This design was run with modified .lib files in place of the original ASAP7 PDK's. Gate delays, capacitances and power were changed (see the excerpt below), so these are not the results of the original ASAP7. The PDK's .lef, .gds and wire RC files are unchanged.

<file path="src/rtl/apb2axi_pkg.sv">
// Shared AXI constants for the APB-to-AXI bridge.
// Default bus widths and fixed AXI3 field encodings.
package apb2axi_pkg;

  localparam int DEF_AXI_ADDR_W = 32;
  localparam int DEF_AXI_DATA_W = 32;
  localparam int DEF_AXI_ID_W   = 4;

  localparam logic [1:0] AXI_BURST_INCR    = 2'b01;
  localparam logic [3:0] AXI_CACHE_DEFAULT = 4'b0011;

  localparam logic [1:0] AXI_RESP_OKAY   = 2'b00;
  localparam logic [1:0] AXI_RESP_EXOKAY = 2'b01;
  localparam logic [1:0] AXI_RESP_SLVERR = 2'b10;
  localparam logic [1:0] AXI_RESP_DECERR = 2'b11;

endpackage

</file>
<file path="src/rtl/apb2axi_wr_order_fifo.sv">
// Small synchronous FIFO holding AW grant order.
// Push and pop may coincide even when full.
module apb2axi_wr_order_fifo #(
  parameter int W     = 1,
  parameter int DEPTH = 4
) (
  input  logic                         aclk,
  input  logic                         aresetn,
  input  logic                         i_push,
  input  logic [W-1:0]                 i_din,
  input  logic                         i_pop,
  output logic [W-1:0]                 o_dout,
  output logic                         o_full,
  output logic                         o_empty,
  output logic [$clog2(DEPTH+1)-1:0]   o_count
);

  localparam int PTR_W = (DEPTH > 1) ? $clog2(DEPTH) : 1;
  localparam int CNT_W = $clog2(DEPTH + 1);

  logic [W-1:0]     r_mem [DEPTH];
  logic [PTR_W-1:0] r_wptr;
  logic [PTR_W-1:0] r_rptr;
  logic [CNT_W-1:0] r_count;
  logic             w_push;
  logic             w_pop;

  function automatic logic [PTR_W-1:0] ptr_inc(
    input logic [PTR_W-1:0] p
  );
    return (p == PTR_W'(DEPTH - 1)) ? '0 : p + 1'b1;
  endfunction

  assign o_full  = (r_count == CNT_W'(DEPTH));
  assign o_empty = (r_count == '0);
  assign o_count = r_count;
  assign o_dout  = r_mem[r_rptr];
  assign w_pop   = i_pop && !o_empty;
  assign w_push  = i_push && (!o_full || w_pop);

  // Pointers and occupancy.
  always_ff @(posedge aclk) begin
    if (!aresetn) begin
      r_wptr  <= '0;
      r_rptr  <= '0;
      r_count <= '0;
    end else begin
      if (w_push) r_wptr <= ptr_inc(r_wptr);
      if (w_pop)  r_rptr <= ptr_inc(r_rptr);
      if (w_push && !w_pop)
        r_count <= r_count + 1'b1;
      else if (!w_push && w_pop)
        r_count <= r_count - 1'b1;
    end
  end

  // Storage, no reset needed.
  always_ff @(posedge aclk) begin
    if (w_push) r_mem[r_wptr] <= i_din;
  end

endmodule

</file>
<file path="src/rtl/apb2axi_wr_arbiter.sv">
// Shares one AXI3 write port among N_REQ builders.
// Round-robin AW, W in grant order, B routed by ID.
module apb2axi_wr_arbiter
  import apb2axi_pkg::*;
#(
  parameter int N_REQ       = 2,
  parameter int AXI_ADDR_W  = DEF_AXI_ADDR_W,
  parameter int AXI_DATA_W  = DEF_AXI_DATA_W,
  parameter int AXI_ID_W    = DEF_AXI_ID_W,
  parameter int ORDER_DEPTH = 4
) (
  input  logic                         aclk,
  input  logic                         aresetn,
  input  logic [N_REQ-1:0]             s_awvalid,
  output logic [N_REQ-1:0]             s_awready,
  input  logic [N_REQ*AXI_ID_W-1:0]    s_awid,
  input  logic [N_REQ*AXI_ADDR_W-1:0]  s_awaddr,
  input  logic [N_REQ*4-1:0]           s_awlen,
  input  logic [N_REQ*3-1:0]           s_awsize,
  input  logic [N_REQ-1:0]             s_wvalid,
  output logic [N_REQ-1:0]             s_wready,
  input  logic [N_REQ*AXI_DATA_W-1:0]  s_wdata,
  input  logic [N_REQ*AXI_DATA_W/8-1:0] s_wstrb,
  input  logic [N_REQ-1:0]             s_wlast,
  output logic [N_REQ-1:0]             s_bvalid,
  input  logic [N_REQ-1:0]             s_bready,
  output logic [1:0]                   s_bresp,
  output logic [AXI_ID_W-1:0]          m_awid,
  output logic [AXI_ADDR_W-1:0]        m_awaddr,
  output logic [3:0]                   m_awlen,
  output logic [2:0]                   m_awsize,
  output logic [1:0]                   m_awburst,
  output logic [1:0]                   m_awlock,
  output logic [3:0]                   m_awcache,
  output logic [2:0]                   m_awprot,
  output logic                         m_awvalid,
  input  logic                         m_awready,
  output logic [AXI_DATA_W-1:0]        m_wdata,
  output logic [AXI_DATA_W/8-1:0]      m_wstrb,
  output logic                         m_wlast,
  output logic                         m_wvalid,
  input  logic                         m_wready,
  input  logic [AXI_ID_W-1:0]          m_bid,
  input  logic [1:0]                   m_bresp,
  input  logic                         m_bvalid,
  output logic                         m_bready,
  output logic [$clog2(ORDER_DEPTH+1)-1:0] wr_outstanding,
  output logic                         err_bid
);

  localparam int IDX_W  = $clog2(N_REQ);
  localparam int STRB_W = AXI_DATA_W / 8;

  typedef enum logic {
    ST_IDLE,
    ST_AW_HOLD
  } state_t;

  state_t           r_state;
  state_t           w_state_nxt;
  logic [IDX_W-1:0] r_grant;
  logic [IDX_W-1:0] w_grant_nxt;
  logic [IDX_W-1:0] r_rr_ptr;
  logic [IDX_W-1:0] w_rr_nxt;
  logic [IDX_W-1:0] w_pick;
  logic [IDX_W-1:0] w_cand;
  logic             w_found;
  logic             w_push;
  logic             w_pop;
  logic             w_full;
  logic             w_empty;
  logic             w_wact;
  logic [IDX_W-1:0] w_head;
  logic [IDX_W-1:0] w_bidx;

  // Round-robin search from rr_ptr, wrapping.
  always_comb begin
    w_pick  = '0;
    w_cand  = '0;
    w_found = 1'b0;
    for (int k = 0; k < N_REQ; k++) begin
      w_cand = IDX_W'((int'(r_rr_ptr) + k) % N_REQ);
      if (!w_found && s_awvalid[w_cand]) begin
        w_found = 1'b1;
        w_pick  = w_cand;
      end
    end
  end

  // AW state, grant and rr pointer.
  always_ff @(posedge aclk) begin
    if (!aresetn) begin
      r_state  <= ST_IDLE;
      r_grant  <= '0;
      r_rr_ptr <= '0;
    end else begin
      r_state  <= w_state_nxt;
      r_grant  <= w_grant_nxt;
      r_rr_ptr <= w_rr_nxt;
    end
  end

  // AW next state and handshake outputs.
  always_comb begin
    w_state_nxt = r_state;
    w_grant_nxt = r_grant;
    w_rr_nxt    = r_rr_ptr;
    w_push      = 1'b0;
    m_awvalid   = 1'b0;
    s_awready   = '0;
    unique case (r_state)
      ST_IDLE: begin
        if (w_found && !w_full) begin
          w_grant_nxt = w_pick;
          w_state_nxt = ST_AW_HOLD;
        end
      end
      ST_AW_HOLD: begin
        m_awvalid = aresetn;
        if (m_awready && aresetn) begin
          s_awready[r_grant] = 1'b1;
          w_push      = 1'b1;
          w_state_nxt = ST_IDLE;
          w_rr_nxt    = (r_grant == IDX_W'(N_REQ - 1))
                      ? '0 : r_grant + 1'b1;
        end
      end
      default: w_state_nxt = ST_IDLE;
    endcase
  end

  // AW payload from the granted requester.
  always_comb begin
    m_awid    = s_awid[r_grant*AXI_ID_W +: AXI_ID_W];
    m_awid[IDX_W-1:0] = r_grant;
    m_awaddr  = s_awaddr[r_grant*AXI_ADDR_W +: AXI_ADDR_W];
    m_awlen   = s_awlen[r_grant*4 +: 4];
    m_awsize  = s_awsize[r_grant*3 +: 3];
    m_awburst = AXI_BURST_INCR;
    m_awlock  = 2'b00;
    m_awcache = AXI_CACHE_DEFAULT;
    m_awprot  = 3'b000;
  end

  apb2axi_wr_order_fifo #(
    .W     (IDX_W),
    .DEPTH (ORDER_DEPTH)
  ) u_order (
    .aclk    (aclk),
    .aresetn (aresetn),
    .i_push  (w_push),
    .i_din   (r_grant),
    .i_pop   (w_pop),
    .o_dout  (w_head),
    .o_full  (w_full),
    .o_empty (w_empty),
    .o_count (wr_outstanding)
  );

  assign w_wact = !w_empty && aresetn;
  assign w_pop  = m_wvalid && m_wready && m_wlast;

  // W steering from the oldest granted requester.
  always_comb begin
    m_wdata  = s_wdata[w_head*AXI_DATA_W +: AXI_DATA_W];
    m_wstrb  = s_wstrb[w_head*STRB_W +: STRB_W];
    m_wlast  = s_wlast[w_head];
    m_wvalid = w_wact && s_wvalid[w_head];
    s_wready = '0;
    if (w_wact) s_wready[w_head] = m_wready;
  end

  assign w_bidx  = m_bid[IDX_W-1:0];
  assign s_bresp = m_bresp;

  // B routing by ID index; unmapped ones are drained.
  always_comb begin
    s_bvalid = '0;
    m_bready = 1'b1;
    err_bid  = 1'b0;
    if ({1'b0, w_bidx} < (IDX_W+1)'(N_REQ)) begin
      s_bvalid[w_bidx] = m_bvalid;
      m_bready = s_bready[w_bidx];
    end else begin
      err_bid = m_bvalid;
    end
  end

endmodule
</file>
<file path="config.mk">
export PLATFORM = asap7
export DESIGN_NAME = apb2axi_wr_arbiter
export DESIGN_NICKNAME = d
export VERILOG_FILES = /design/src/rtl/apb2axi_pkg.sv /design/src/rtl/apb2axi_wr_order_fifo.sv /design/src/rtl/apb2axi_wr_arbiter.sv
export SDC_FILE = /design/constraint.sdc
export NUM_CORES = 1
export LEC_CHECK = 0
export BUFFER_PORTS_ARGS = -buffer_cell BUFx2_ASAP7_75t_R
export CAP_MARGIN = 20
export CORE_MARGIN = 1
export CORE_UTILIZATION = 39
export CORNER = TC
export DETAILED_ROUTE_END_ITERATION = 10
export MAX_ROUTING_LAYER = M5
export PLACE_DENSITY_LB_ADDON = 0.15
export SLEW_MARGIN = 5
export SYNTH_ARGS = -nofsm -noshare
export SYNTH_HDL_FRONTEND = slang
export SYNTH_SLANG_ARGS = --single-unit
export TC_NLDM_LIB_FILES = /design/modified/asap7sc7p5t_AO_RVT_TT_nldm_211120.lib /design/modified/asap7sc7p5t_INVBUF_RVT_TT_nldm_220122.lib /design/modified/asap7sc7p5t_OA_RVT_TT_nldm_211120.lib /design/modified/asap7sc7p5t_SIMPLE_RVT_TT_nldm_211120.lib /design/modified/asap7sc7p5t_SEQ_RVT_TT_nldm_220123.lib
</file>
<file path="constraint.sdc">
# times in ps, capacitances in fF
create_clock -name aclk -period 350 [get_ports aclk]
set_input_delay 35 -clock aclk [delete_from_list [all_inputs] [get_ports aclk]]
set_output_delay 35 -clock aclk [all_outputs]
set_load 2 [all_outputs]
</file>
<file path="asap7_excerpts/config.mk">
# Some lines of asap7/config.mk
# A value set with ?= is a default, which the design's own settings replace.
export DONT_USE_CELLS          = *x1p*_ASAP7* *xp*_ASAP7*
export DONT_USE_CELLS          += SDF* ICG*
export IO_PLACER_H             ?= M4
export IO_PLACER_V             ?= M5
export PLACE_DENSITY ?= 0.60
export MIN_ROUTING_LAYER       ?= M2
export MIN_CLK_ROUTING_LAYER   ?= M4
export MAX_ROUTING_LAYER       ?= M7
</file>
<file path="asap7_excerpts/tech.lef">
# Some lines of asap7/lef/asap7_tech_1x_201209.lef
LAYER M2
  TYPE ROUTING ;
  DIRECTION HORIZONTAL ;
  WIDTH 0.018 ;
  PITCH 0.045 0.036 ;
END M2
LAYER M3
  TYPE ROUTING ;
  DIRECTION VERTICAL ;
  PITCH 0.036 ;
  WIDTH 0.018 ;
END M3
LAYER M4
  TYPE ROUTING ;
  DIRECTION HORIZONTAL ;
  PITCH 0.048 ;
  WIDTH 0.024 ;
END M4
LAYER M5
  TYPE ROUTING ;
  DIRECTION VERTICAL ;
  PITCH 0.048 ;
  WIDTH 0.024 ;
END M5
LAYER M6
  TYPE ROUTING ;
  DIRECTION HORIZONTAL ;
  PITCH 0.064 ;
  WIDTH 0.032 ;
END M6
LAYER M7
  TYPE ROUTING ;
  DIRECTION VERTICAL ;
  PITCH 0.064 ;
  WIDTH 0.032 ;
  TYPE ROUTING ;
  DIRECTION VERTICAL ;
END M7
# Some lines of asap7/lef/asap7sc7p5t_28_R_1x_220121a.lef
SITE asap7sc7p5t
  CLASS CORE ;
  SIZE 0.054 BY 0.270 ;
END asap7sc7p5t
</file>
<file path="asap7_excerpts/setRC.tcl">
# Some lines of asap7/setRC.tcl
# kohm/um and fF/um, for estimates until the routed wires are extracted.
set_layer_rc -layer M2 -resistance 4.62311E-02 -capacitance 1.84542E-01
set_layer_rc -layer M3 -resistance 3.63251E-02 -capacitance 1.53955E-01
set_layer_rc -layer M4 -resistance 2.03083E-02 -capacitance 1.89434E-01
set_layer_rc -layer M5 -resistance 1.93005E-02 -capacitance 1.71593E-01
set_layer_rc -layer M6 -resistance 1.18619E-02 -capacitance 1.76146E-01
set_layer_rc -layer M7 -resistance 1.25311E-02 -capacitance 1.47030E-01
set_wire_rc -signal -resistance 3.23151E-02 -capacitance 1.73323E-01
set_wire_rc -clock -resistance 5.13971E-02 -capacitance 1.44549E-01
</file>
<file path="asap7_excerpts/modified/cells.lib">
/* modified .lib: these are not the original PDK's values */
/* An excerpt, not the whole library; the values are the modified ones that the flow read. Cells:
   for some kinds of gate, the type with the most total area after synthesis of run 1. Some cells of
   the worst setup path after layout of run 1 are included. Some of that path's arcs have their
   delay table, with only the index points near the path's slews and loads. Where several tables fit
   an arc's edges, the slowest sets its delay; tables that set no delay on this path are left out.
   Further tables are examples, with their first few index points only. Units and nominal
   conditions, the same in each file, are given once. Everything else is left out. */
/* /design/modified/asap7sc7p5t_AO_RVT_TT_nldm_211120.lib (modified) */
library (asap7sc7p5t_AO_RVT_TT_nldm_211120) {
  delay_model : table_lookup;
  capacitive_load_unit (1,ff);
  leakage_power_unit : "1pW";
  time_unit : "1ps";
  voltage_unit : "1V";
  nom_voltage : 0.7;
  lu_table_template (delay_template_7x7_x1) {
    variable_1 : input_net_transition;
    variable_2 : total_output_net_capacitance;
  }
  power_lut_template (power_template_7x7_x1) {
    variable_1 : input_transition_time;
    variable_2 : total_output_net_capacitance;
  }
  cell (AO211x2_ASAP7_75t_R) {
    area : 0.23328;
    pin (Y) {
      direction : output;
      function : "(A1 * A2) + (B) + (C)";
      timing () {
        related_pin : "B";
        timing_sense : positive_unate;
        timing_type : combinational;
        when : "(A1 * !A2 * !C)";
        cell_fall (delay_template_7x7_x1) {
          index_1 ("5, 10, 20");
          index_2 ("23.04, 46.08, 92.16");
          values ( \
            "44.6036, 71.6294, 125.541", \
            "45.5455, 72.5717, 126.485", \
            "47.3466, 74.376, 128.287" \
          );
        }
      }
    }
    pin (A1) {
      direction : input;
      capacitance : 0.886559;
      rise_capacitance : 0.87193;
      fall_capacitance : 0.886559;
    }
    pin (A2) {
      direction : input;
      capacitance : 0.835342;
      rise_capacitance : 0.827897;
      fall_capacitance : 0.835342;
    }
    pin (B) {
      direction : input;
      capacitance : 0.803731;
      rise_capacitance : 0.790307;
      fall_capacitance : 0.803731;
    }
    pin (C) {
      direction : input;
      capacitance : 0.842672;
      rise_capacitance : 0.842672;
      fall_capacitance : 0.840885;
    }
  }
  cell (AO21x1_ASAP7_75t_R) {
    area : 0.08748;
    leakage_power () {
      value : 135.893;
    }
    pin (Y) {
      direction : output;
      function : "(A1 * A2) + (B)";
      internal_power () {
        related_pin : "B";
        when : "(!A1 * !A2)";
        rise_power (power_template_7x7_x1) {
          index_1 ("5, 10, 20");
          index_2 ("0.72, 1.44");
          values ( \
            "0.125329, 0.130356", \
            "0.120171, 0.124914", \
            "0.115117, 0.119114" \
          );
        }
      }
    }
    pin (A1) {
      direction : input;
      capacitance : 0.544905;
      rise_capacitance : 0.544905;
      fall_capacitance : 0.536529;
    }
    pin (A2) {
      direction : input;
      capacitance : 0.55862;
      rise_capacitance : 0.55862;
      fall_capacitance : 0.558218;
    }
    pin (B) {
      direction : input;
      capacitance : 0.559322;
      rise_capacitance : 0.55322;
      fall_capacitance : 0.559322;
    }
  }
}
/* /design/modified/asap7sc7p5t_INVBUF_RVT_TT_nldm_220122.lib (modified) */
library (asap7sc7p5t_INVBUF_RVT_TT_nldm_211120) {
  lu_table_template (delay_template_7x7_x1) {
    variable_1 : input_net_transition;
    variable_2 : total_output_net_capacitance;
  }
  cell (BUFx2_ASAP7_75t_R) {
    area : 0.0729;
    leakage_power () {
      value : 171.897;
    }
    pin (Y) {
      direction : output;
      function : "A";
    }
    pin (A) {
      direction : input;
      capacitance : 0.544965;
      rise_capacitance : 0.544965;
      fall_capacitance : 0.544915;
    }
  }
  cell (BUFx3_ASAP7_75t_R) {
    area : 0.08748;
    pin (Y) {
      direction : output;
      function : "A";
      timing () {
        related_pin : "A";
        timing_sense : positive_unate;
        timing_type : combinational;
        cell_rise (delay_template_7x7_x1) {
          index_1 ("20, 40");
          index_2 ("23.04, 46.08, 92.16");
          values ( \
            "40.6039, 65.3433, 114.711", \
            "45.0187, 69.6399, 119.033" \
          );
        }
      }
    }
    pin (A) {
      direction : input;
      capacitance : 0.642182;
      rise_capacitance : 0.642182;
      fall_capacitance : 0.642157;
    }
  }
  cell (INVx1_ASAP7_75t_R) {
    area : 0.04374;
    leakage_power () {
      value : 78.273;
    }
    pin (Y) {
      direction : output;
      function : "!A";
      timing () {
        related_pin : "A";
        timing_sense : negative_unate;
        timing_type : combinational;
        cell_rise (delay_template_7x7_x1) {
          index_1 ("5, 10");
          index_2 ("0.72, 1.44");
          values ( \
            "5.52572, 7.873", \
            "6.95949, 9.29272" \
          );
        }
      }
    }
    pin (A) {
      direction : input;
      capacitance : 0.551736;
      rise_capacitance : 0.551736;
      fall_capacitance : 0.551486;
    }
  }
}
/* /design/modified/asap7sc7p5t_OA_RVT_TT_nldm_211120.lib (modified) */
library (asap7sc7p5t_OA_RVT_TT_nldm_211120) {
  lu_table_template (delay_template_7x7_x1) {
    variable_1 : input_net_transition;
    variable_2 : total_output_net_capacitance;
  }
  cell (OA21x2_ASAP7_75t_R) {
    area : 0.10206;
    leakage_power () {
      value : 348.531;
    }
    pin (Y) {
      direction : output;
      function : "(A1 * B) + (A2 * B)";
      timing () {
        related_pin : "A1";
        timing_sense : positive_unate;
        timing_type : combinational;
        cell_rise (delay_template_7x7_x1) {
          index_1 ("5, 10, 20");
          index_2 ("1.44, 2.88, 5.76");
          values ( \
            "12.8313, 15.0747, 18.9686", \
            "13.7565, 15.9984, 19.8875", \
            "15.7702, 17.9781, 21.874" \
          );
        }
      }
    }
    pin (A1) {
      direction : input;
      capacitance : 0.54359;
      rise_capacitance : 0.536202;
      fall_capacitance : 0.54359;
    }
    pin (A2) {
      direction : input;
      capacitance : 0.573193;
      rise_capacitance : 0.572246;
      fall_capacitance : 0.573193;
    }
    pin (B) {
      direction : input;
      capacitance : 0.561201;
      rise_capacitance : 0.561201;
      fall_capacitance : 0.553809;
    }
  }
}
/* /design/modified/asap7sc7p5t_SIMPLE_RVT_TT_nldm_211120.lib (modified) */
library (asap7sc7p5t_SIMPLE_RVT_TT_nldm_211120) {
  lu_table_template (delay_template_7x7_x1) {
    variable_1 : input_net_transition;
    variable_2 : total_output_net_capacitance;
  }
  power_lut_template (power_template_7x7_x1) {
    variable_1 : input_transition_time;
    variable_2 : total_output_net_capacitance;
  }
  cell (AND2x2_ASAP7_75t_R) {
    area : 0.08748;
    leakage_power () {
      value : 307.061;
    }
    pin (Y) {
      direction : output;
      function : "(A * B)";
      timing () {
        related_pin : "B";
        timing_sense : positive_unate;
        timing_type : combinational;
        cell_fall (delay_template_7x7_x1) {
          index_1 ("10, 20");
          index_2 ("1.44, 2.88");
          values ( \
            "11.7978, 13.5714", \
            "13.8923, 15.6544" \
          );
        }
      }
      internal_power () {
        related_pin : "B";
        rise_power (power_template_7x7_x1) {
          index_1 ("5, 10");
          index_2 ("1.44, 2.88, 5.76");
          values ( \
            "0.206614, 0.215968, 0.225546", \
            "0.202624, 0.211875, 0.221672" \
          );
        }
      }
    }
    pin (A) {
      direction : input;
      capacitance : 0.507492;
      rise_capacitance : 0.507492;
      fall_capacitance : 0.493608;
    }
    pin (B) {
      direction : input;
      capacitance : 0.552638;
      rise_capacitance : 0.552326;
      fall_capacitance : 0.552638;
    }
  }
  cell (NAND2x1_ASAP7_75t_R) {
    area : 0.08748;
    leakage_power () {
      value : 128.642;
    }
    pin (Y) {
      direction : output;
      function : "(!A) + (!B)";
      timing () {
        related_pin : "B";
        timing_sense : negative_unate;
        timing_type : combinational;
        cell_rise (delay_template_7x7_x1) {
          index_1 ("40, 80, 160");
          index_2 ("0.72, 1.44");
          values ( \
            "18.6647, 23.6379", \
            "25.3603, 32.2313", \
            "35.171, 44.406" \
          );
        }
      }
    }
    pin (A) {
      direction : input;
      capacitance : 1.03969;
      rise_capacitance : 1.03969;
      fall_capacitance : 1.00167;
    }
    pin (B) {
      direction : input;
      capacitance : 1.03985;
      rise_capacitance : 1.03829;
      fall_capacitance : 1.03985;
    }
  }
  cell (NOR3x1_ASAP7_75t_R) {
    area : 0.16038;
    leakage_power () {
      value : 157.392;
    }
    pin (Y) {
      direction : output;
      function : "(!A * !B * !C)";
      timing () {
        related_pin : "A";
        timing_sense : negative_unate;
        timing_type : combinational;
        cell_rise (delay_template_7x7_x1) {
          index_1 ("5, 10");
          index_2 ("0.72, 1.44");
          values ( \
            "7.14741, 9.47786", \
            "8.19788, 10.5929" \
          );
        }
      }
    }
    pin (A) {
      direction : input;
      capacitance : 1.30268;
      rise_capacitance : 1.30268;
      fall_capacitance : 1.29963;
    }
    pin (B) {
      direction : input;
      capacitance : 1.26543;
      rise_capacitance : 1.2147;
      fall_capacitance : 1.26543;
    }
    pin (C) {
      direction : input;
      capacitance : 1.22285;
      rise_capacitance : 1.16676;
      fall_capacitance : 1.22285;
    }
  }
  cell (OR3x1_ASAP7_75t_R) {
    area : 0.08748;
    leakage_power () {
      value : 107.677;
    }
    pin (Y) {
      direction : output;
      function : "(A) + (B) + (C)";
      timing () {
        related_pin : "A";
        timing_sense : positive_unate;
        timing_type : combinational;
        cell_rise (delay_template_7x7_x1) {
          index_1 ("5, 10");
          index_2 ("0.72, 1.44, 2.88");
          values ( \
            "13.1717, 16.2013, 21.9589", \
            "14.8306, 17.8546, 23.6212" \
          );
        }
      }
    }
    pin (A) {
      direction : input;
      capacitance : 0.544188;
      rise_capacitance : 0.544188;
      fall_capacitance : 0.542259;
    }
    pin (B) {
      direction : input;
      capacitance : 0.508817;
      rise_capacitance : 0.498404;
      fall_capacitance : 0.508817;
    }
    pin (C) {
      direction : input;
      capacitance : 0.50908;
      rise_capacitance : 0.497695;
      fall_capacitance : 0.50908;
    }
  }
  cell (TIEHIx1_ASAP7_75t_R) {
    area : 0.04374;
    leakage_power () {
      value : 1.80628;
    }
    pin (H) {
      direction : output;
      function : "1";
    }
  }
  cell (XNOR2x2_ASAP7_75t_R) {
    area : 0.16038;
    leakage_power () {
      value : 376.094;
    }
    pin (Y) {
      direction : output;
      function : "(A * B) + (!A * !B)";
      timing () {
        related_pin : "A";
        timing_sense : positive_unate;
        timing_type : combinational;
        when : "B";
        cell_rise (delay_template_7x7_x1) {
          index_1 ("5, 10");
          index_2 ("1.44, 2.88");
          values ( \
            "13.183, 15.4078", \
            "13.8781, 16.1026" \
          );
        }
      }
    }
    pin (A) {
      direction : input;
      capacitance : 0.885116;
      rise_capacitance : 0.881238;
      fall_capacitance : 0.885116;
    }
    pin (B) {
      direction : input;
      capacitance : 0.855717;
      rise_capacitance : 0.855717;
      fall_capacitance : 0.760551;
    }
  }
}
/* /design/modified/asap7sc7p5t_SEQ_RVT_TT_nldm_220123.lib (modified) */
library (asap7sc7p5t_SEQ_RVT_TT_nldm_220123) {
  lu_table_template (delay_template_7x7) {
    variable_1 : input_net_transition;
    variable_2 : total_output_net_capacitance;
  }
  power_lut_template (passive_power_template_7x1) {
    variable_1 : input_transition_time;
  }
  cell (DFFHQNx1_ASAP7_75t_R) {
    area : 0.2916;
    leakage_power () {
      value : 250.413;
    }
    pin (QN) {
      direction : output;
      function : "IQN";
      timing () {
        related_pin : "CLK";
        timing_sense : non_unate;
        timing_type : rising_edge;
        cell_fall (delay_template_7x7) {
          index_1 ("20, 40");
          index_2 ("1.44, 2.88");
          values ( \
            "33.94, 39.0121", \
            "37.374, 42.4451" \
          );
        }
      }
    }
    pin (CLK) {
      direction : input;
      capacitance : 0.488978;
      rise_capacitance : 0.488701;
      fall_capacitance : 0.488978;
      internal_power () {
        when : "(!D * !QN)";
        fall_power (passive_power_template_7x1) {
          index_1 ("5, 10");
          values ( \
            "0.918139, 0.912648" \
          );
        }
      }
    }
    pin (D) {
      direction : input;
      capacitance : 0.575587;
      rise_capacitance : 0.575587;
      fall_capacitance : 0.572377;
    }
    ff (IQN,IQNN) {
      clocked_on : "CLK";
      next_state : "!D";
    }
  }
}
</file>
Results with the modified .lib:
**After elaboration in Yosys (flattened, before gate mapping)**

Memory sizes are Yosys's and may differ from the RTL's. A register that Yosys moved wholly into a read port is not among the register bits.
Index checks and enable logic that the tools add are counted.

- Bits in registers: 10
- Bits in latches: 0
- RAM bits: 4
- Memory bits (read-only): 0
- Input bits: 177
- Output and inout bits: 106
- Logic and storage cells: 96
- Memories: 1

Memories:

| memory | depth | width | read ports | clocked after memory_dff | write ports | RTL line | text |
|---|---|---|---|---|---|---|---|
| u_order.r_mem | 4 | 1 | 1 | 1 | 1 | apb2axi_wr_order_fifo.sv:21 | `logic [W-1:0] r_mem [DEPTH];` |

- Add/sub/neg operators: 6
- Multiply operators: 1
- Divide/modulo/power cells: 0
- Magnitude comparators: 8
- Eq/ne operators: 3
- Shifts and indexed selects: 6
- Muxes and demuxes: 38
- Bitwise gates (word level): 3
- Reductions and logical operators: 24

Operators with widths:

| operator | count |
|---|---|
| $shiftx A64 B7 Y32 | 2 |
| $mux W1 | 25 |
| $shiftx A8 B4 Y4 | 3 |
| $logic_and A1 B1 Y1 | 14 |
| $mux W2 | 7 |
| $lt A1 B2 Y1 const B | 5 |
| $mux W3 | 2 |
| $shiftx A6 B4 Y3 | 1 |
| $logic_not A1 Y1 | 5 |
| $add A2 B1 Y2 const B | 2 |
| $and A2 B2 Y2 | 2 |
| $eq A2 B2 Y1 const B | 2 |
| $reduce_and A2 Y1 | 2 |
| $add A3 B1 Y3 const B | 1 |
| $demux W1 S1 | 3 |
| $eq A3 B3 Y1 const B | 1 |
| $ge A1 B1 Y1 const B | 3 |
| $logic_not A3 Y1 | 1 |
| $mul A1 B2 Y3 const B | 1 |
| $sub A3 B1 Y3 const B | 1 |
| $add A1 B1 Y1 const B | 2 |
| $pmux W1 S2 | 1 |
| $reduce_bool A2 Y1 | 1 |
| $logic_or A1 B1 Y1 | 1 |
| $not A1 Y1 | 1 |

**Longest topological paths before layout**

Gate-level depths: netlist of run 1.

- Word-level depth: 13
- Depth in mapped cells: 9
- Mapped depth without buffers: 7

**Cells and area by module**

A second synthesis of run 1 with hierarchy kept.

- Cell total of the unflattened synthesis: 315
- Area total of the unflattened synthesis: 32.266 um2

By module, submodules not included:

| module | instances | cells an instance | area each (um2) | sequential area each (um2) |
|---|---|---|---|---|
| apb2axi_wr_arbiter | 1 | 227 | 21.083 | 0.875 |
| apb2axi_wr_order_fifo | 1 | 88 | 11.183 | 3.791 |

**Least setup slack after synthesis of run 1**

Ideal clock, no wire load.

- Path kind: reg-to-reg
- Start: register u_order.r_count[0] (netlist: u_order.o_count[0])
- End: register u_order.r_wptr[0]
- Data arrival time: 199.6 ps
- Required time: 338.0 ps
- Path slack: 138.5 ps
- Cell stages (with the launch flop): 9
- Period minus slack after synthesis: 211.5 ps
- Path through: DFFHQNx1 > INVx3 > OR3x1 > OA211x2 > BUFx12f > AO21x1 > BUFx3 > AO21x1 > AOI21x1

- Cells in the longest elaborated chain, start to end: 9

RTL lines:

| item | RTL line | text |
|---|---|---|
| from (decl) | apb2axi_wr_order_fifo.sv:24 | `logic [CNT_W-1:0] r_count;` |
| from (signal assigned) | apb2axi_wr_order_fifo.sv:51 | `r_count <= r_count + 1'b1;` |
| from (signal assigned) | apb2axi_wr_order_fifo.sv:53 | `r_count <= r_count - 1'b1;` |
| $logic_not A3 Y1 | apb2axi_wr_order_fifo.sv:35 | `assign o_empty = (r_count == '0);` |
| $logic_not A1 Y1 | apb2axi_wr_arbiter.sv:160 | `assign w_wact = !w_empty && aresetn;` |
| $logic_and A1 B1 Y1 | apb2axi_wr_arbiter.sv:160 |  |
| $logic_and A1 B1 Y1 | apb2axi_wr_arbiter.sv:168 | `m_wvalid = w_wact && s_wvalid[w_head];` |
| net m_wvalid | apb2axi_wr_arbiter.sv:41 | `output logic m_wvalid,` |
| $logic_and A1 B1 Y1 (2 in a row) | apb2axi_wr_arbiter.sv:161 | `assign w_pop = m_wvalid && m_wready && m_wlast;` |
| $logic_and A1 B1 Y1 | apb2axi_wr_order_fifo.sv:38 | `assign w_pop = i_pop && !o_empty;` |
| $logic_or A1 B1 Y1 | apb2axi_wr_order_fifo.sv:39 | `assign w_push = i_push && (!o_full \|\| w_pop);` |
| $logic_and A1 B1 Y1 | apb2axi_wr_order_fifo.sv:39 |  |
| to (signal assigned) | apb2axi_wr_order_fifo.sv:48 | `if (w_push) r_wptr <= ptr_inc(r_wptr);` |
| to (decl) | apb2axi_wr_order_fifo.sv:22 | `logic [PTR_W-1:0] r_wptr;` |

The timed path passes the listed nets, and every way through them passes these cells.
A chain may end at the register's enable or synchronous reset.

**Cells and area after synthesis of run 1, for the excerpt's cell types**

Cells by type:

| cell | count | total area (um2) |
|---|---|---|
| AO21x1 | 84 | 7.348 |
| DFFHQNx1 | 16 | 4.666 |
| AND2x2 | 51 | 4.461 |
| BUFx2 | 36 | 2.624 |
| NAND2x1 | 9 | 0.787 |
| OA21x2 | 6 | 0.612 |
| AO211x2 | 2 | 0.467 |
| INVx1 | 9 | 0.394 |
| OR3x1 | 4 | 0.350 |
| NOR3x1 | 2 | 0.321 |
| XNOR2x2 | 1 | 0.160 |
| BUFx3 | 1 | 0.087 |
| TIEHIx1 | 1 | 0.044 |
| types not in the excerpt (16) | 84 | 8.413 |
| all cells | 306 | 30.735 |

**Worst setup path after layout of run 1, arc by arc**

Loads are pin plus wire capacitance. Wire resistance can move a delay away from a plain table lookup.

- Path kind: reg-to-output
- Clock arrival at the launching flip-flop: 33.9 ps

Arc by arc:

| cell | timing arc | transitions | wire delay to the input (ps) | slew at the input (ps) | fanout | load (fF) | cell delay (ps) | arrival at the output (ps) |
|---|---|---|---|---|---|---|---|---|
| DFFHQNx1 | CLK to QN | rise to fall | 0.0 | 22.6 | 3 | 2.34 | 37.5 | 71.4 |
| AND2x2 | B to Y | fall to fall | 0.1 | 19.4 | 2 | 1.79 | 14.1 | 85.6 |
| AO211x2 | B to Y | fall to fall | 0.1 | 6.5 | 40 | 28.37 | 47.7 | 133.4 |
| NAND2x1 | B to Y | fall to rise | 4.8 | 81.3 | 1 | 0.66 | 25.0 | 163.1 |
| BUFx3 | A to Y | rise to rise | 0.0 | 29.7 | 37 | 25.26 | 42.5 | 205.6 |
| AND4x1 | C to Y | rise to rise | 6.4 | 70.8 | 1 | 0.71 | 22.3 | 234.3 |
| BUFx2 | A to Y | rise to rise | 0.1 | 8.7 | 1 | 2.26 | 16.4 | 250.8 |

- Data arrival time: 251.0 ps
- Required time: 315.0 ps
- Path slack: 64.0 ps

Results with the modified .lib:
==> out/summary.txt, run 1 <==
Mean Syn Cell Area: 0.1004 um^2
Global Route M4 Usage: 0.06051
switch share: 0.3244
post-layout util: 0.6503
Crit Path Max Fanout: 40
M3 Track Usage GR: 0.2032
H-tree levels: 1
via count: 3780
IO Pins: 283
layout cell share with drive strength beyond 1: 0.6158
CTS tree: done
Least-Margin Pin Slew: 108.5 ps
RSZ-0062 raised after global routing: false
Yosys warnings: 1
CP required: 315 ps
Pwr Density: 8291 mW/mm^2
GR Layer Usage M2: 0.2350
Final TNS setup: 0 ps
final hold vios: 0
ANT cells: 0
DPL Wire Length: 1012 um
number of buffers created by CTS: 3
Async SR Flop Fraction: 0
area share of fa/ha/maj cells after synthesis: 0
drt first pass iters: 2
post-place instance area: 49.24 um^2
Die W: 10.88 um
Final period util: 0.8172
post-route minimum period: 286.0 ps
area grow syn2layout: 60.91%
hold_buf cts: 0
Primary FF master, synth: DFFHQNx1
setup violators final: 0
CTS resizes: 0
drt total wl: 1175 um
top cells by count, synth: AO21x1 (84), AND2x2 (51), AND3x1 (46), BUFx2 (36), DFFHQNx1 (16)
starting density of the core: 0.4041
CTS root buf: BUFx2
clock skew: 2.758 ps
Fmax: 3.496 GHz
share of the synthesized area in the top cell type: 0.2391
setup bufs post-CTS: 0
Final Slew Violations: 0
Hold/Removal Path Class: input port to flip-flop
Clock power frac: 0.069
Die Y: 10.88 um
critical path capture point type: output pin
first-pass GRT wire length: 1813 um
run status: finished clean
Synth area leaders: AO21x1 (24%), DFFHQNx1 (15%), AND2x2 (15%), AND3x1 (13%), BUFx2 (8.5%)
Final ANT Viol Nets: 0
die area: 118.3 um^2
largest family of logic cells by synthesized area: simple AND/OR/NAND/NOR gates
vias in the first global route: 3528
PortBufs: 261
worst vdd ir: 0.002866 V
DRC: 0
gr ovfl total: 0
row count: 32
routed len/inst: 1.933 um
Max clock buf depth: 2
Post-layout nets: 723
Pint: 0.0002770 W
post-synthesis xor/xnor area fraction: 0.005218
mapped cell area: 30.74 um^2
compound-cell area share of the yosys netlist: 0.3425
gr usage total: 0.1503
leakage power: 59.32 nW
relative slew slack: 0.6610
Comb pwr share: 0.693
busiest metal layer after global routing: M2
Cells after Synth: 306
DR iter-0 viols: 150
design area: 49.46 um^2
simple-gate share of the synthesized area: 0.3762
crit path kind: flip-flop to output pin
Num Clock Sinks: 16
clk slew on worst S/H paths: 23 ps
count leader, synth: AO21x1
Vias/cell: 6.217
Final GP Congestion: 0.6026
worst-skew pair later-pin latency: 34 ps
core footprint: 76.05 um^2
largest net degree at the start of global routing: 47
startpoint types: flip-flop
total of max-cap violations: 0
Critical Path AT: 251 ps
Yosys cell types: 29
largest area contributor in the netlist: AO21x1
sequential area share after synthesis: 0.1518
FF+latch count, synth: 16
Net Switching: 0.0001330 W
Reg power frac: 0.239
-- critical path, stage by stage, from the launching register on --
cell,delay [ps]
DFFHQNx1,37
AND2x2,14
AO211x2,48
NAND2x1,25
BUFx3,42
AND4x1,22
BUFx2,16
-- placed cells by master, fill, tap and decap left out --
cell type | Yosys | routed
OA211x2 | 3 | 3
NOR3x1 | 2 | 2
NAND3x1 | 2 | 2
OAI21x1 | 3 | 3
AOI211x1 | 4 | 4
DFFHQNx1 | 16 | 16
INVx2 | 3 | 3
NOR2x1 | 3 | 3
OR2x2 | 1 | 1
AND2x2 | 51 | 51
BUFx3 | 1 | 3
NAND2x1 | 9 | 9
AO211x2 | 2 | 2
AOI21x1 | 6 | 6
AND4x1 | 5 | 5
TIEHIx1 | 1 | 3
OR4x1 | 2 | 2
INVx1 | 9 | 9
TIELOx1 | 1 | 9
OR3x1 | 4 | 4
BUFx2 | 36 | 264
INVx3 | 1 | 1
AND3x1 | 46 | 46
AND5x1 | 2 | 2
XNOR2x2 | 1 | 1
AO21x1 | 84 | 84
OA21x2 | 6 | 6
-- layer usage --
layer  routed length, um  vias up
M4                   188      161
M5                   139        0
M2                   373     1728
M3                   474      372
M6                     0        0
M7                     0        -
M1                     -     1519
-- logic make-up after synthesis --
| logic type | after synthesis |
|---|---|
| xor+xnor | 1 |
| compound gates | 108 |
| simple gates | 127 |
| flops | 16 |
| other cells | 2 |
| buf+inv | 52 |
-- power groups by stage --
stage	sequential, W	combinational [W]	clock, W
after floorplan	0.000101	0.000179	0
after global placement	0.000102	0.000283	0
after detailed placement	0.000102	0.000285	0
after CTS	0.0000980	0.000285	0.0000282
after global routing	0.0000981	0.000295	0.0000296
final	0.0000979	0.000284	0.0000282
-- cell type report --
class                      instances  area [um^2]
clock buffer                       3       0.2187
fill                             482        26.59
inverter                          13       0.6415
multi-input combinational        236        22.25
sequential                        16        4.666
tap                               64        1.866
tie                               12       0.5249
timing repair buffer             264        19.29
-- through the flow --
step,hold WS [ps],setup slack [ps],std cells,power [W]
finish,22.44,63.99,608,0.0004100
global route,21.58,50.66,608,0.0004223
CTS,22.27,62.50,608,0.0004114
detailed placement,32.21,101.2,605,0.0003864
global placement,31.89,102.8,605,0.0003850
floorplan,30.60,138.5,316,0.0002805
-- worst paths after layout --
| check | slack (ps) | end | cells past startpoint | from |
|---|---|---|---|---|
| worst max-delay path | 64 | s_wready[1] | 6 | flip-flop |
| worst min-delay path | 22 | u_order.r_wptr[1] | 2 | aresetn |
| worst max register to register | 94 | u_order.r_wptr[1] | 7 | flip-flop |
| worst min register to register | 32 | u_order.r_mem[1] | 1 | u_order.r_mem[1] |
(Power assumes the default switching activity.)
==> inputs of run 2 (changes only) <==
--- a/config.mk
+++ b/config.mk
@@ -5,10 +5,11 @@
 export SDC_FILE = /design/constraint.sdc
 export NUM_CORES = 1
 export LEC_CHECK = 0
+export ABC_AREA = 1
 export BUFFER_PORTS_ARGS = -buffer_cell BUFx2_ASAP7_75t_R
 export CAP_MARGIN = 20
 export CORE_MARGIN = 1
-export CORE_UTILIZATION = 39
+export CORE_UTILIZATION = 37
 export CORNER = TC
 export DETAILED_ROUTE_END_ITERATION = 10
 export MAX_ROUTING_LAYER = M5
==> constraint.sdc (replaced) <==
# times in ps, capacitances in fF
create_clock -name aclk -period 270 [get_ports aclk]
set_input_delay 27 -clock aclk [delete_from_list [all_inputs] [get_ports aclk]]
set_output_delay 27 -clock aclk [all_outputs]
set_load 2 [all_outputs]
Results with the modified .lib:
==> out/summary.txt, run 2 <==
worst-skew pair later-pin latency: 35 ps
Cells after Synth: 324
largest area contributor in the netlist: AND2x2
via count: 3665
H-tree levels: 1
drt first pass iters: 3
starting density of the core: 0.3826
mapped cell area: 31.11 um^2
Pwr Density: 9456 mW/mm^2
RSZ-0062 raised after global routing: false
Post-layout nets: 750
Final TNS setup: 0 ps
run status: finished clean
Crit Path Max Fanout: 37
commonest non-fill, non-tap cell in the layout: BUFx2
hold_buf cts: 0
FF+latch count, synth: 16
design area: 50.90 um^2
layout cell share with drive strength beyond 1: 0.6643
post-place instance area: 50.56 um^2
Max clock buf depth: 2
Die Y: 11.17 um
sequential area share after synthesis: 0.1500
Primary FF master, synth: DFFHQNx1
Async SR Flop Fraction: 0
Mean Syn Cell Area: 0.09603 um^2
Yosys warnings: 1
DR iter-0 viols: 64
die area: 124.8 um^2
top cells by count, synth: AND2x2 (93), AO21x1 (86), INVx1 (31), BUFx2 (30), OAI21x1 (19)
clock skew: 2.664 ps
Num Clock Sinks: 16
crit path kind: flip-flop to output pin
Fmax: 3.991 GHz
crit-path max cell delay: 49 ps
routed len/inst: 1.729 um
vias in the first global route: 3709
clk slew on worst S/H paths: 24 ps
IO Pins: 283
Yosys cell types: 23
Least-Margin Pin Slew: 98.39 ps
ANT cells: 0
total of max-cap violations: 0
Final ANT Viol Nets: 0
leakage power: 69.61 nW
DPL Wire Length: 981.4 um
PortBufs: 261
CP required: 243 ps
relative slew slack: 0.6925
Hold WS: 12.91 ps
core footprint: 81.31 um^2
Final GP Congestion: 0.5960
Hold/Removal Path Class: input port to flip-flop
worst vdd ir: 0.002753 V
gr ovfl total: 0
worst-path cell with the longest stage delay: DFFHQNx1
post-route minimum period: 250.6 ps
Die W: 11.17 um
largest net degree at the start of global routing: 49
share of the synthesized area in the top cell type: 0.2615
row count: 33
critical path capture point type: output pin
CTS root buf: BUFx2
CTS tree: done
setup violators final: 0
count leader, synth: AND2x2
gr usage total: 0.1307
CP Cell Sequence: AND2x2 > NOR2x1 > NOR2x1 > BUFx3 > AND2x2 > AO21x1 > BUFx2
Final period util: 0.9281
post-layout util: 0.6260
DRC: 0
number of buffers created by CTS: 3
Critical Path AT: 224 ps
Vias/cell: 5.745
first-pass GRT wire length: 1667 um
Synth area leaders: AND2x2 (26%), AO21x1 (24%), DFFHQNx1 (15%), OAI21x1 (7.1%), BUFx2 (7.0%)
setup bufs post-CTS: 0
area grow syn2layout: 63.59%
CTS resizes: 0
startpoint types: flip-flop
Final Slew Violations: 0
most frequent cells in the layout: BUFx2 (264), AND2x2 (93), AO21x1 (86)
drt total wl: 1103 um
final hold vios: 0
## run 2: cell count changes in the layout (fill, tap and decap cells not counted), sizes merged, moves of 5 or more
cell | previous run | this run
AND3 | 46 | 8
NOR2 | 3 | 17
INV | 13 | 34
AND4 | 5 | 0
AND2 | 51 | 94
NAND2 | 9 | 3
OAI21 | 3 | 19
## run 2: final timing paths
path                    start                to  slack, ps  cells past startpoint
min reg2reg  u_order.r_mem[0]  u_order.r_mem[0]         38                      2
min                 m_awready           r_state         13                      3
max reg2reg         flip-flop  u_order.r_mem[1]         74                     10
max                 flip-flop       m_wdata[19]         19                      7
## run 2: power by group
part / switching [W] / internal, W / leakage [nW]
Clock: 0.0000229 / 0.0000240 / 0.430
Combinational: 0.000122 / 0.000189 / 65.3
Sequential: 0.00000288 / 0.000121 / 3.85
Total: 0.000147 / 0.000334 / 69.6
## run 2: metal layers
| layer | wire, um | share of wire | vias to the layer above | GRT usage |
|---|---|---|---|---|
| M5 | 176 | 0.16 | 0 | 0.08227 |
| M1 | - | - | 1513 | - |
| M3 | 436 | 0.40 | 324 | 0.1806 |
| M2 | 316 | 0.29 | 1646 | 0.1933 |
| M7 | 0 | 0 | - | - |
| M6 | 0 | 0 | 0 | - |
| M4 | 174 | 0.16 | 182 | 0.04253 |
## run 2: worst max-delay path: cells and delay by family (launching register included)
kind	cells	cell delay, ps
buffers and inverters	2	52
AOI/OAI and AO/OA	1	15
DFF	1	49
and+or+nand+nor	4	65
## run 2: area by class of cell
cell class | instances | area [um^2]
Multi-Input combinational cell | 240 | 22.42
Timing Repair Buffer | 266 | 19.46
Tie cell | 12 | 0.5249
Fill cell | 521 | 30.41
Inverter | 34 | 1.560
Clock buffer | 4 | 0.3353
Sequential cell | 16 | 4.666
Tap cell | 66 | 1.925
## run 2: kinds of logic after synthesis
kind of cell,synth area share
buffers and inverters,0.1265
AOI/OAI and AO/OA,0.3529
other,0.002812
xor gates and xnor gates,0.01546
DFF,0.1500
and+or+nand+nor,0.3524
## run 2: per-stage QoR
step                      total power [W]  setup slack, ps  std cells
after floorplan                 0.0003085            76.93        334
after global placement          0.0004386            64.38        634
after detailed placement        0.0004405            61.31        634
after CTS                       0.0004838            21.36        638
after global routing            0.0004957            9.961        638
final                           0.0004813            19.42        638
